==> src/rtl/dda_uart_ctrl.sv <==
// Byte-level command controller between the UART byte side and the DDA core.
// Optional trailing XOR checksum on W frames is enabled by defining CHECKSUM_EN.
module dda_uart_ctrl #(
    parameter int REG_BYTES   = 10,
    parameter int OUT_BYTES   = 4,
    parameter int TIMEOUT_CYC = 50000
) (
    input  logic                   clk,
    input  logic                   rst_n,
    input  logic                   rx_valid,
    input  logic [7:0]             rx_byte,
    output logic                   tx_valid,
    input  logic                   tx_ready,
    output logic [7:0]             tx_byte,
    input  logic [8*OUT_BYTES-1:0] state_in,
    output logic [8*REG_BYTES-1:0] params,
    output logic                   dda_en,
    output logic                   busy,
    output logic                   err
);

    localparam logic [2:0] ST_IDLE     = 3'd0;
    localparam logic [2:0] ST_WR       = 3'd1;
    localparam logic [2:0] ST_COMMIT   = 3'd2;
    localparam logic [2:0] ST_STEP_CNT = 3'd3;
    localparam logic [2:0] ST_STEPPING = 3'd4;
    localparam logic [2:0] ST_TX       = 3'd5;
    localparam logic [2:0] ST_RESP     = 3'd6;
`ifdef CHECKSUM_EN
    localparam logic [2:0] ST_CSUM     = 3'd7;
`endif

    localparam logic [7:0]  CMD_W    = 8'h57;
    localparam logic [7:0]  CMD_R    = 8'h52;
    localparam logic [7:0]  CMD_S    = 8'h53;
    localparam logic [7:0]  CMD_C    = 8'h43;
    localparam logic [7:0]  ACK      = 8'h06;
    localparam logic [7:0]  NAK      = 8'h15;
    localparam logic [7:0]  LAST_REG = 8'(REG_BYTES - 1);
    localparam logic [7:0]  LAST_OUT = 8'(OUT_BYTES - 1);
    localparam logic [31:0] TMO_LAST = 32'(TIMEOUT_CYC - 1);

`ifdef CHECKSUM_EN
    function automatic logic [7:0] xor_bytes(input logic [8*REG_BYTES-1:0] v);
        logic [7:0] acc;
        acc = 8'h00;
        for (int i = 0; i < REG_BYTES; i++) acc = acc ^ v[8*i +: 8];
        return acc;
    endfunction
`endif

    logic [1:0]             rst_sync_q;
    logic                   rst_int_n_s;
    logic [2:0]             state_q, state_d;
    logic [7:0]             idx_q, idx_d;
    logic [8*REG_BYTES-1:0] shadow_q, shadow_d;
    logic [8*REG_BYTES-1:0] params_q, params_d;
    logic [8*OUT_BYTES-1:0] snap_q, snap_d;
    logic [7:0]             step_q, step_d;
    logic [31:0]            tmo_q, tmo_d;
    logic [7:0]             resp_q, resp_d;
    logic                   tx_valid_q, tx_valid_d;
    logic [7:0]             tx_byte_q, tx_byte_d;
    logic                   dda_en_q, dda_en_d;
    logic                   busy_q, busy_d;
    logic                   err_q, err_d;
    logic                   err_set_s, err_clr_s, timed_s, timeout_s;

    // Reset asserts asynchronously and releases synchronously to clk.
    always_ff @(posedge clk or negedge rst_n) begin
        if (!rst_n) rst_sync_q <= 2'b00;
        else        rst_sync_q <= {rst_sync_q[0], 1'b1};
    end
    assign rst_int_n_s = rst_sync_q[1];

    // Next-state, datapath and response sequencing.
    always_comb begin
        state_d    = state_q;
        idx_d      = idx_q;
        shadow_d   = shadow_q;
        params_d   = params_q;
        snap_d     = snap_q;
        step_d     = step_q;
        resp_d     = resp_q;
        tx_valid_d = tx_valid_q;
        tx_byte_d  = tx_byte_q;
        dda_en_d   = 1'b0;
        err_set_s  = 1'b0;
        err_clr_s  = 1'b0;
        timeout_s  = 1'b0;

        timed_s = (state_q == ST_WR) || (state_q == ST_STEP_CNT);
`ifdef CHECKSUM_EN
        timed_s = timed_s || (state_q == ST_CSUM);
`endif
        if (!timed_s || rx_valid) begin
            tmo_d = 32'd0;
        end else if (tmo_q == TMO_LAST) begin
            tmo_d     = 32'd0;
            timeout_s = 1'b1;
        end else begin
            tmo_d = tmo_q + 32'd1;
        end

        // Bytes arriving while the controller cannot accept them are dropped.
        if (rx_valid && (state_q == ST_STEPPING || state_q == ST_TX ||
                         state_q == ST_RESP || state_q == ST_COMMIT)) begin
            err_set_s = 1'b1;
        end else begin
            err_set_s = 1'b0;
        end

        case (state_q)
            ST_IDLE: begin
                if (rx_valid) begin
                    case (rx_byte)
                        CMD_W: begin state_d = ST_WR; idx_d = 8'd0; end
                        CMD_R: begin state_d = ST_TX; idx_d = 8'd0; snap_d = state_in; end
                        CMD_S: state_d = ST_STEP_CNT;
                        CMD_C: begin err_clr_s = 1'b1; resp_d = ACK; state_d = ST_RESP; end
                        default: begin err_set_s = 1'b1; resp_d = NAK; state_d = ST_RESP; end
                    endcase
                end else begin
                    state_d = ST_IDLE;
                end
            end
            ST_WR: begin
                if (timeout_s) begin
                    err_set_s = 1'b1;
                    shadow_d  = '0;
                    idx_d     = 8'd0;
                    state_d   = ST_IDLE;
                end else if (rx_valid) begin
                    for (int i = 0; i < REG_BYTES; i++) begin
                        if (idx_q == 8'(i)) shadow_d[8*(REG_BYTES-1-i) +: 8] = rx_byte;
                    end
                    if (idx_q == LAST_REG) begin
                        idx_d = 8'd0;
`ifdef CHECKSUM_EN
                        state_d = ST_CSUM;
`else
                        state_d = ST_COMMIT;
`endif
                    end else begin
                        idx_d = idx_q + 8'd1;
                    end
                end else begin
                    state_d = ST_WR;
                end
            end
`ifdef CHECKSUM_EN
            ST_CSUM: begin
                if (timeout_s) begin
                    err_set_s = 1'b1;
                    shadow_d  = '0;
                    state_d   = ST_IDLE;
                end else if (rx_valid) begin
                    if (rx_byte == xor_bytes(shadow_q)) begin
                        state_d = ST_COMMIT;
                    end else begin
                        err_set_s = 1'b1;
                        shadow_d  = '0;
                        resp_d    = NAK;
                        state_d   = ST_RESP;
                    end
                end else begin
                    state_d = ST_CSUM;
                end
            end
`endif
            ST_COMMIT: begin
                params_d = shadow_q;
                resp_d   = ACK;
                state_d  = ST_RESP;
            end
            ST_STEP_CNT: begin
                if (timeout_s) begin
                    err_set_s = 1'b1;
                    state_d   = ST_IDLE;
                end else if (rx_valid) begin
                    if (rx_byte == 8'd0) begin
                        resp_d  = ACK;
                        state_d = ST_RESP;
                    end else begin
                        step_d   = rx_byte - 8'd1;
                        dda_en_d = 1'b1;
                        state_d  = ST_STEPPING;
                    end
                end else begin
                    state_d = ST_STEP_CNT;
                end
            end
            // step_q holds the steps still owed after the current high cycle.
            ST_STEPPING: begin
                if (step_q != 8'd0) begin
                    step_d   = step_q - 8'd1;
                    dda_en_d = 1'b1;
                end else begin
                    resp_d  = ACK;
                    state_d = ST_RESP;
                end
            end
            ST_TX: begin
                if (!tx_valid_q) begin
                    tx_valid_d = 1'b1;
                    for (int i = 0; i < OUT_BYTES; i++) begin
                        if (idx_q == 8'(i)) tx_byte_d = snap_q[8*(OUT_BYTES-1-i) +: 8];
                    end
                end else if (tx_ready) begin
                    tx_valid_d = 1'b0;
                    if (idx_q == LAST_OUT) begin
                        idx_d   = 8'd0;
                        state_d = ST_IDLE;
                    end else begin
                        idx_d = idx_q + 8'd1;
                    end
                end else begin
                    tx_valid_d = 1'b1;
                end
            end
            ST_RESP: begin
                if (!tx_valid_q) begin
                    tx_valid_d = 1'b1;
                    tx_byte_d  = resp_q;
                end else if (tx_ready) begin
                    tx_valid_d = 1'b0;
                    state_d    = ST_IDLE;
                end else begin
                    tx_valid_d = 1'b1;
                end
            end
            default: state_d = ST_IDLE;
        endcase

        if (err_set_s)      err_d = 1'b1;
        else if (err_clr_s) err_d = 1'b0;
        else                err_d = err_q;

        busy_d = (state_d != ST_IDLE);
    end

    // Controller state and registered outputs.
    always_ff @(posedge clk or negedge rst_int_n_s) begin
        if (!rst_int_n_s) begin
            state_q    <= ST_IDLE;
            idx_q      <= 8'd0;
            shadow_q   <= '0;
            params_q   <= '0;
            snap_q     <= '0;
            step_q     <= 8'd0;
            tmo_q      <= 32'd0;
            resp_q     <= 8'd0;
            tx_valid_q <= 1'b0;
            tx_byte_q  <= 8'd0;
            dda_en_q   <= 1'b0;
            busy_q     <= 1'b0;
            err_q      <= 1'b0;
        end else begin
            state_q    <= state_d;
            idx_q      <= idx_d;
            shadow_q   <= shadow_d;
            params_q   <= params_d;
            snap_q     <= snap_d;
            step_q     <= step_d;
            tmo_q      <= tmo_d;
            resp_q     <= resp_d;
            tx_valid_q <= tx_valid_d;
            tx_byte_q  <= tx_byte_d;
            dda_en_q   <= dda_en_d;
            busy_q     <= busy_d;
            err_q      <= err_d;
        end
    end

    assign tx_valid = tx_valid_q;
    assign tx_byte  = tx_byte_q;
    assign params   = params_q;
    assign dda_en   = dda_en_q;
    assign busy     = busy_q;
    assign err      = err_q;

endmodule

==> config.mk <==
export PLATFORM = asap7
export DESIGN_NAME = dda_uart_ctrl
export DESIGN_NICKNAME = d
export VERILOG_FILES = /design/src/rtl/dda_uart_ctrl.sv
export SDC_FILE = /design/constraint.sdc
export NUM_CORES = 1
export LEC_CHECK = 0
export BUFFER_PORTS_ARGS = -buffer_cell BUFx2_ASAP7_75t_R
export CORE_ASPECT_RATIO = 0.5
export CORE_MARGIN = 1
export CORE_UTILIZATION = 64
export CORNER = BC
export CTS_BUF_LIST = BUFx16f_ASAP7_75t_R
export DETAILED_ROUTE_END_ITERATION = 16
export PLACE_DENSITY = 0.87
export SYNTH_ARGS = -nofsm -noshare
export SYNTH_HDL_FRONTEND = slang
export SYNTH_SLANG_ARGS = --single-unit
==> constraint.sdc <==
# times in ps, capacitances in fF
create_clock -name clk -period 820 [get_ports clk]
set_input_delay 205 -clock clk [delete_from_list [all_inputs] [get_ports clk]]
set_output_delay 205 -clock clk [all_outputs]
set_load 1 [all_outputs]
==> run_results.csv, run 1 <==
group,metric,value,unit
clock_network,clk_pin_slew_worst_paths,14,ps
logic_synthesis,syn_inst,1204,
clock_network,clkSinkCount,260,
place,hpwl,2580,um
place,io_buffers,135,
detailed_routing,drt_iter0_markers,419,
hold_path,hp-class,"flop to flop",
worst_setup_path,worstPathRequired,858,ps
clock_network,clock_latency,56,ps
layout,fin_nets,1594,
timing,setup_tns,0,ps
layout,n_antenna_cell,0,
die,start_util,0.649,
timing,finClkSkew,7.58,ps
global_routing,grt_pass1_wl,5630,um
global_routing,grt_util_all_layers,0.117,
worst_setup_path,crit_path_start_kind,"input port",
timing,tightest_slew,296,ps
layout,multi_input_area,74.3,um^2
power,p_per_area,5990,mW/mm^2
logic_synthesis,syn_area,184,um^2
layout,layout_common_cells,"TIEHIx1, DFFASRHQNx1, NAND2x1",
status,status,"completed",
logic_synthesis,yosysSeqAreaShare,0.535,
timing,maxSlewViolCount,0,
timing,hold_violations,0,
layout,final_common_cell,"TIEHIx1",
logic_synthesis,synthFlopType,"DFFASRHQNx1",
clock_network,cts_tree,"done",
timing,setup_viol,0,
die,fp.dieW,26,um
die,core,284,um^2
logic_synthesis,avgSynthCellArea,0.153,um^2
power,p_comb_frac,0.327,
power,p_seq_frac,0.422,
run,cap_viol_max_count,0,
layout,area_delta_synth_final,12.8,%
power,internal_power,807,uW
clock_network,post-cts-setup-buffers,0,
detailed_routing,routed_wirelength,3560,um
die,num_rows,44,
detailed_routing,wl_per_cell,2.16,um
clock_network,hold_buffers,0,
logic_synthesis,synthArstFlopShare,1.00,
detailed_routing,drtAntennaViolNets,0,
detailed_routing,drt_pass1_iterations,4,
global_routing,grt_max_degree,115,
clock_network,clockRootBuffer,"BUFx16f",
worst_setup_path,crit_path_end_kind,"flop",
logic_synthesis,synth_cell_types,35,
timing,rsz0062_at_grt,"no",
layout,fillers,1375,
power,swShare,0.353,
worst_setup_path,worst_path_max_delay_cell,"AND5x1",
layout,regArea,98.6,um^2
power,p_clk_frac,0.251,
layout,drive_gt1_frac,0.244,
place,gp_congestion,0.585,
timing,clock.fmax,2100,MHz
logic_synthesis,yosysWarnings,1,
clock_network,cts-htree-levels,1,
die,die_y,14,um
timing,maxSlewHeadroom,0.0748,
logic_synthesis,ys_ff_latch,260,
detailed_routing,viasPerCell,7.52,
timing,post-route-period-util,0.581,
clock_network,post_cts_resized,0,
worst_setup_path,path_cells,"BUFx2, INVx1, AND3x1, AND5x1, OAI21x1, NAND2x1, OA21x2",
worst_setup_path,cp.arrival,514,ps
detailed_routing,drc,0,
timing,period_needed,476,ps
clock_network,clockBufferDepth,3,
die,dieArea,364,um^2
power,p_leak,113,nW
die,io_pins,136,
worst_setup_path,critical_path.max_stage_delay,91,ps
global_routing,grt_pass1_vias,11100,
detailed_routing,vias,12400,
global_routing,grt_overflow_total,0,
clock_network,numCtsBuffers,13,
power,ir_drop,2.46,mV
power,switchingPower,440,uW
worst_setup_path,crit_fanout,21,
worst_setup_path,worstSetupPathType,"input port to flop",
power,finalPower,1.25,mW
==> power by group through the flow <==
| stage | Sequential [mW] | Combinational (mW) | Clock (mW) |
|---|---|---|---|
| floorplan | 0.526 | 0.361 | 0 |
| global placement | 0.535 | 0.399 | 0 |
| detailed placement | 0.536 | 0.404 | 0 |
| CTS | 0.526 | 0.405 | 0.314 |
| global route | 0.528 | 0.426 | 0.326 |
| finish | 0.526 | 0.408 | 0.312 |
==> layout make-up <==
cell class,instances,area share
clock inverter,9,0.00308
tie,261,0.0549
multi-input combinational,736,0.357
sequential,260,0.474
clock buffer,13,0.0201
timing repair buffer,138,0.0489
tap,88,0.0123
inverter,140,0.0296
==> synth_stat cells, types with 25 or more instances <==
library cell / instances / share of area
AND2x2: 32 / 0.015
AND3x1: 45 / 0.021
AO21x1: 62 / 0.029
BUFx2: 56 / 0.022
DFFASRHQNx1: 260 / 0.53
INVx1: 140 / 0.033
NAND2x1: 161 / 0.076
NOR2x1: 71 / 0.034
OA21x2: 137 / 0.076
OAI21x1: 25 / 0.016
OAI22x1: 25 / 0.020
OR3x1: 30 / 0.014
==> per-stage QoR <==
step	cells	setup slack (ps)	instance area [um^2]	utilization	hold WS [ps]
6_report	1645	344	208	0.732	31.0
4_1_cts	1645	352	208	0.732	31.3
3_5_place_dp	1623	299	203	0.715	31.2
5_1_grt	1645	339	208	0.732	31.9
3_3_place_gp	1623	308	203	0.715	31.0
2_1_floorplan	1464	288	196	-	30.8
==> registers in the layout (all words and copies together), names as in the netlist, 2 cells and up <==
register,count
shadow_q,80
state_q,3
snap_q,32
idx_q,8
rst_sync_q,2
tmo_q,32
params,80
tx_byte,8
resp_q,3
step_q,8
==> worst paths after layout <==
path                                         start                        to  slack (ps)  depth (start not counted)
min in group asynchronous  rst_sync_q[1]$_DFF_PN0_       tmo_q[26]$_DFF_PN0_          47                          1
max                                       rx_valid  shadow_q[10]$_DFFE_PN0P_         344                          7
min                        rst_sync_q[0]$_DFF_PN0_   rst_sync_q[1]$_DFF_PN0_          31                          1
min reg2reg                rst_sync_q[0]$_DFF_PN0_   rst_sync_q[1]$_DFF_PN0_          31                          1
max reg2reg                   state_q[0]$_DFF_PN0_  shadow_q[10]$_DFFE_PN0P_         397                          6
max in group asynchronous  rst_sync_q[1]$_DFF_PN0_  shadow_q[33]$_DFFE_PN0P_         583                          2
==> cell families (layout without fill, tap and decap cells) <==
group	count (synthesis)	in the layout	synth area share
other	1	261	0.000237
AOI/OAI and AO/OA	309	309	0.188
and+or+nand+nor	416	416	0.204
buffers and inverters	207	300	0.0626
DFF	260	260	0.535
xor gates and xnor gates	11	11	0.00957
==> per-layer routing <==
metal / routed length (um) / track usage
M2: 1160 / 0.277
M3: 1810 / 0.246
M4: 468 / 0.0322
M5: 109 / 0.0191
M6: 0 / 0
M7: 0 / 0
==> worst max-delay path: cells and delay by family <==
kind | cells | cell delay, ps
AOI/OAI and AO/OA | 2 | 78
and+or+nand+nor | 3 | 158
buffers and inverters | 2 | 52
Power figures use the tool's default switching activity.
==> inputs of run 2 (changes only) <==
--- a/config.mk
+++ b/config.mk
@@ -8,11 +8,11 @@
 export BUFFER_PORTS_ARGS = -buffer_cell BUFx2_ASAP7_75t_R
 export CORE_ASPECT_RATIO = 0.5
 export CORE_MARGIN = 1
-export CORE_UTILIZATION = 64
+export CORE_UTILIZATION = 60
 export CORNER = BC
 export CTS_BUF_LIST = BUFx16f_ASAP7_75t_R
 export DETAILED_ROUTE_END_ITERATION = 16
-export PLACE_DENSITY = 0.87
+export PLACE_DENSITY = 0.82
 export SYNTH_ARGS = -nofsm -noshare
 export SYNTH_HDL_FRONTEND = slang
 export SYNTH_SLANG_ARGS = --single-unit
==> constraint.sdc (replaced) <==
# times in ps, capacitances in fF
create_clock -name clk -period 480 [get_ports clk]
set_input_delay 120 -clock clk [delete_from_list [all_inputs] [get_ports clk]]
set_output_delay 120 -clock clk [all_outputs]
set_load 1 [all_outputs]
==> run_results.csv, run 2 (synthesized netlist as in run 1, its figures left out) <==
group,metric,value,unit
status,status,"finished with violations",
status,failed_checks,"max-slew violations",
clock_network,cts_tree,"done",
detailed_routing,viasPerCell,7.54,
timing,setup_viol,0,
worst_setup_path,r2r-start,"state_q[1]$_DFF_PN0_",
timing,hold_violations,0,
power,ir_drop,3.32,mV
clock_network,numCtsBuffers,13,
hold_path,hp-class,"flop to flop",
global_routing,grt_pass1_wl,5760,um
clock_network,clockBufferDepth,3,
hold_path,hold_start,"rst_sync_q[0]$_DFF_PN0_",
layout,fin_nets,1600,
worst_setup_path,crit_path_end_kind,"flop",
worst_setup_path,cp.arrival,384,ps
detailed_routing,m2_length,1230,um
timing,tightest_slew,332,ps
die,start_util,0.613,
clock_network,cts-htree-levels,1,
worst_setup_path,crit_fanout,56,
worst_setup_path,worst_path_max_delay_cell,"DFFASRHQNx1",
die,die_y,14.4,um
timing,finClkSkew,7.04,ps
die,num_rows,45,
place,place_inst,1631,
power,p_per_area,10200,mW/mm^2
clock_network,clkSinkCount,260,
die,core,300,um^2
global_routing,grt_overflow_total,0,
timing,clock.fmax,2890,MHz
detailed_routing,drt_pass1_iterations,5,
clock_network,post-cts-setup-buffers,0,
detailed_routing,drtAntennaViolNets,0,
worst_setup_path,worst_r2r_path_depth,5,
global_routing,grt_pass1_vias,11300,
detailed_routing,routed_wirelength,3650,um
worst_setup_path,path_cells,"INVx1, AND3x4, BUFx6f, NAND2x1, OA21x2",
layout,final_cells,1652,
detailed_routing,dr_wl_m3,1860,um
run,cap_viol_max_count,0,
layout,final_common_cell,"TIEHIx1",
worst_setup_path,worstSetupPathType,"flop to flop",
detailed_routing,drc,0,
global_routing,grt_max_degree,116,
hold_path,hold_depth,1,
detailed_routing,vias,12500,
clock_network,clock_latency,57,ps
layout,fillers,1519,
timing,maxSlewViolCount,28,
timing,period_needed,346,ps
worst_setup_path,reg2reg_slack,134,ps
global_routing,grt_util_all_layers,0.113,
clock_network,hold_buffers,0,
worst_setup_path,worstPathRequired,517,ps
layout,area_delta_synth_final,13.2,%
die,dieArea,386,um^2
layout,drive_gt1_frac,0.245,
layout,n_antenna_cell,0,
layout,post-route-cell-area,209,um^2
timing,maxSlewHeadroom,-0.0382,
clock_network,clk_pin_slew_worst_paths,16,ps
worst_setup_path,r2r_end,"params[75]$_DFFE_PN0P_",
detailed_routing,drt_iter0_markers,481,
timing,post-route-period-util,0.722,
die,io_pins,136,
place,gp_congestion,0.582,
clock_network,post_cts_resized,0,
timing,rsz0062_at_grt,"no",
worst_setup_path,crit_path_start_kind,"flop",
place,hpwl,2630,um
worst_setup_path,critical_path.max_stage_delay,84,ps
detailed_routing,wl_per_cell,2.21,um
die,fp.dieW,26.8,um
place,placed_cell_area,204,um^2
clock_network,clockRootBuffer,"BUFx16f",
layout,layout_common_cells,"TIEHIx1, DFFASRHQNx1, NAND2x1",
place,io_buffers,135,
timing,fin_hold_ws,31.3,ps
power,p_leak,113,nW
timing,setup_tns,0,ps
hold_path,min_to,"rst_sync_q[1]$_DFF_PN0_",
detailed_routing,wl_m4,445,um
## run 2: cell count changes in the layout (fill, tap and decap cells not counted), sizes merged
cell	change
BUF	+6
INV	-1
## run 2: area by class of cell
class,count,area [um^2],share of cell area
clock buffers,13,4.17,0.0200
clock inverters,8,0.525,0.00252
inverters,140,6.18,0.0296
multi-input cells,736,74.3,0.356
flip-flops and latches,260,98.6,0.472
well taps,90,2.62,0.0126
tie cells,261,11.4,0.0547
repair buffers,144,10.9,0.0521
## run 2: worst max-delay path by stage
stage	startpoint	end	slack, ps	depth (start not counted)
2_1_floorplan	rx_byte[2]	idx_q[0]$_DFFE_PN0P_	180	8
3_3_place_gp	rx_valid	shadow_q[26]$_DFFE_PN0P_	97	7
3_5_place_dp	rx_valid	shadow_q[33]$_DFFE_PN0P_	91	7
4_1_cts	rx_valid	shadow_q[33]$_DFFE_PN0P_	144	7
5_1_grt	rx_valid	shadow_q[13]$_DFFE_PN0P_	132	7
6_report	state_q[1]$_DFF_PN0_	params[75]$_DFFE_PN0P_	134	5
## run 2: per-stage QoR
step	power, mW	util	worst slack, ps
after global routing	2.19	0.694	132
after floorplan	1.50	-	180
final	2.13	0.694	134
after detailed placement	1.61	0.679	90.5
after CTS	2.13	0.694	144
after global placement	1.60	0.679	97.1
## run 2: per-layer routing
layer | share of wire | vias up | track usage
M1 | - | 4448 | -
M2 | 0.34 | 6920 | 0.271
M3 | 0.51 | 941 | 0.236
M4 | 0.12 | 138 | 0.0300
M5 | 0.031 | 7 | 0.0184
M6 | 0.00027 | 2 | 0
M7 | 0 | - | 0
## run 2: power by group
part	internal [mW]	leakage, nW	switching (mW)
clock	0.256	4.57	0.275
combinational	0.309	77.4	0.395
sequential	0.812	31.5	0.0842
total	1.38	113	0.754
## run 2: critical path: cells and delay by family (launching register included)
family,cells,cell delay [ps]
buf+inv,2,107
flops,1,84
simple gates,2,71
compound gates,1,18
==> inputs of run 3 (changes only) <==
--- a/config.mk
+++ b/config.mk
@@ -5,14 +5,15 @@
 export SDC_FILE = /design/constraint.sdc
 export NUM_CORES = 1
 export LEC_CHECK = 0
+export ABC_AREA = 1
 export BUFFER_PORTS_ARGS = -buffer_cell BUFx2_ASAP7_75t_R
 export CORE_ASPECT_RATIO = 0.5
 export CORE_MARGIN = 1
-export CORE_UTILIZATION = 60
+export CORE_UTILIZATION = 61
 export CORNER = BC
 export CTS_BUF_LIST = BUFx16f_ASAP7_75t_R
 export DETAILED_ROUTE_END_ITERATION = 16
-export PLACE_DENSITY = 0.82
+export PLACE_DENSITY = 0.83
 export SYNTH_ARGS = -nofsm -noshare
 export SYNTH_HDL_FRONTEND = slang
 export SYNTH_SLANG_ARGS = --single-unit
==> constraint.sdc (replaced) <==
# times in ps, capacitances in fF
create_clock -name clk -period 360 [get_ports clk]
set_input_delay 90 -clock clk [delete_from_list [all_inputs] [get_ports clk]]
set_output_delay 90 -clock clk [all_outputs]
set_load 1 [all_outputs]
==> run_results.csv, run 3 <==
group,metric,value,unit
logic_synthesis,yosysWarnings,1,
worst_setup_path,crit_path_start_kind,"flop",
die,die_y,15.2,um
power,internal_power,1.62,mW
worst_setup_path,cp.arrival,353,ps
detailed_routing,drtAntennaViolNets,0,
timing,setup_tns,0,ps
layout,fillers,1770,
timing,tightest_slew,157,ps
place,hpwl,2850,um
global_routing,grtUsagem3,0.229,
timing,rsz0062_at_grt,"no",
clock_network,hold_buffers,0,
logic_synthesis,avgSynthCellArea,0.140,um^2
worst_setup_path,crit_fanout,18,
timing,hold_violations,0,
global_routing,grt_pass1_vias,12500,
global_routing,grt_max_degree,68,
worst_setup_path,cpMostUsedCell,"NOR2x1",
clock_network,clk_pin_slew_worst_paths,23,ps
timing,period_needed,314,ps
layout,finish.utilization,0.707,
clock_network,clock_latency,59,ps
die,fp.dieW,28.3,um
logic_synthesis,synthFlopType,"DFFASRHQNx1",
detailed_routing,drt_pass1_iterations,5,
timing,clock.fmax,3180,MHz
worst_setup_path,worstPathRequired,399,ps
global_routing,busiest_layer,"M2",
run,cap_viol_max_count,0,
logic_synthesis,synth.largest_area_cell,"DFFASRHQNx1",
layout,area_delta_synth_final,13.8,%
die,start_util,0.621,
worst_setup_path,worst_path_max_delay_cell,"DFFASRHQNx1",
worst_setup_path,crit_buf_inv,2,
worst_setup_path,r2r_end,"step_q[6]$_DFFE_PN0P_",
logic_synthesis,synth_cell_types,37,
logic_synthesis,synth_common_cells,"NOR2x1, DFFASRHQNx1, INVx1",
hold_path,hp-class,"input port to asynchronous set/reset pin",
power,p_comb_frac,0.321,
detailed_routing,drt_iter0_markers,298,
logic_synthesis,syn_inst,1505,
worst_setup_path,worst_r2r_path_depth,7,
global_routing,gr-usage-m4,0.0180,
clock_network,clockBufferDepth,3,
detailed_routing,vias,13700,
timing,finClkSkew,10.1,ps
layout,final_common_cell,"NOR2x1",
timing,maxSlewHeadroom,0.510,
die,num_rows,48,
layout,layout_common_cells,"NOR2x1, TIEHIx1, DFFASRHQNx1",
global_routing,grt_pass1_wl,6190,um
logic_synthesis,yosysSeqAreaShare,0.467,
logic_synthesis,syn_area,211,um^2
logic_synthesis,synth_top_area_share,0.467,
detailed_routing,wl_per_cell,1.90,um
detailed_routing,viasPerCell,6.79,
power,p_seq_frac,0.377,
place,io_buffers,135,
logic_synthesis,ys_ff_latch,260,
power,p_per_area,10800,mW/mm^2
power,p_clk_frac,0.303,
power,ir_drop,5.13,mV
status,status,"completed",
timing,setup_viol,0,
layout,fin_nets,1941,
die,dieArea,429,um^2
global_routing,m2_usage,0.261,
clock_network,post-cts-setup-buffers,0,
logic_synthesis,synth_most_common_cell,"NOR2x1",
power,p_leak,118,nW
die,io_pins,136,
clock_network,cts-htree-levels,1,
timing,maxSlewViolCount,0,
clock_network,clockRootBuffer,"BUFx16f",
worst_setup_path,r2r-start,"state_q[2]$_DFF_PN0_",
power,switchingPower,985,uW
detailed_routing,drc,0,
power,swShare,0.378,
logic_synthesis,synthArstFlopShare,1.00,
worst_setup_path,worstSetupPathType,"flop to flop",
clock_network,post_cts_resized,0,
layout,drive_gt1_frac,0.168,
global_routing,grt_overflow_total,0,
place,gp_congestion,0.577,
worst_setup_path,critPathTopFamily,"simple AND/OR/NAND/NOR gates",
logic_synthesis,synth_area_leaders,"DFFASRHQNx1, NOR2x1, AO21x1, AOI21x1, INVx1",
detailed_routing,routed_wirelength,3840,um
global_routing,grt_util_all_layers,0.109,
die,core,340,um^2
clock_network,numCtsBuffers,14,
worst_setup_path,crit_path_end_kind,"flop",
layout,n_antenna_cell,0,
clock_network,cts_tree,"done",
worst_setup_path,path_cells,"INVx3, NAND3x1, NOR2x1, NOR2x1, INVx1, AND2x2, AOI21x1",
timing,post-route-period-util,0.873,
worst_setup_path,reg2reg_slack,46,ps
worst_setup_path,critical_path.max_stage_delay,75,ps
clock_network,clkSinkCount,260,
-- run 3: logic make-up (layout without fill, tap and decap cells) --
kind of cell	Yosys count	in the layout	share of synthesized area
compound gates	348	348	0.171
simple gates	558	558	0.272
flops	260	260	0.467
xor+xnor	9	9	0.00683
other cells	1	261	0.000207
buf+inv	329	468	0.0841
-- run 3: per-layer routing --
| layer | routed length [um] | vias up |
|---|---|---|
| M1 | - | 5230 |
| M3 | 1960 | 749 |
| M4 | 349 | 137 |
| M2 | 1390 | 7629 |
| M7 | 0 | - |
| M6 | 0 | 0 |
| M5 | 140 | 0 |
-- run 3: area by class of cell --
cell class | count | area [um^2] | area share
Clock buffer | 15 | 4.81 | 0.0200
Multi-Input combinational cell | 915 | 95.0 | 0.395
Clock inverter | 8 | 0.685 | 0.00285
Tie cell | 261 | 11.4 | 0.0475
Sequential cell | 260 | 98.6 | 0.410
Tap cell | 121 | 3.53 | 0.0147
Timing Repair Buffer | 178 | 14.2 | 0.0590
Inverter | 267 | 12.2 | 0.0506
-- run 3: how the worst max path moves through the flow --
stage | to | start | cells past startpoint | slack (ps)
6_report | step_q[6]$_DFFE_PN0P_ | state_q[2]$_DFF_PN0_ | 7 | 46
2_1_floorplan | idx_q[7]$_DFFE_PN0P_ | rx_valid | 10 | 66
5_1_grt | step_q[7]$_DFFE_PN0P_ | state_q[2]$_DFF_PN0_ | 7 | 38
3_3_place_gp | shadow_q[61]$_DFFE_PN0P_ | rx_valid | 9 | 48
4_1_cts | step_q[7]$_DFFE_PN0P_ | state_q[2]$_DFF_PN0_ | 7 | 50
3_5_place_dp | shadow_q[58]$_DFFE_PN0P_ | rx_valid | 9 | 47
-- run 3: stage by stage --
step | instance area (um^2) | hold slack (ps) | cells | power, mW | setup slack [ps]
final | 240 | 19.8 | 2025 | 2.61 | 45.9
after global routing | 240 | 20.2 | 2025 | 2.68 | 38.2
after CTS | 240 | 20.7 | 2025 | 2.61 | 50.2
after detailed placement | 235 | 31.7 | 2002 | 1.83 | 47.3
after global placement | 235 | 31.3 | 2002 | 1.83 | 48.2
after floorplan | 223 | 30.8 | 1765 | 1.70 | 66.5
-- run 3: power by group through the flow --
| stage | combinational [mW] | clock [mW] | sequential [mW] |
|---|---|---|---|
| CTS | 0.835 | 0.792 | 0.983 |
| global placement | 0.825 | 0 | 1.00 |
| detailed placement | 0.833 | 0 | 1.00 |
| finish | 0.836 | 0.789 | 0.982 |
| global route | 0.874 | 0.821 | 0.987 |
| floorplan | 0.713 | 0 | 0.984 |
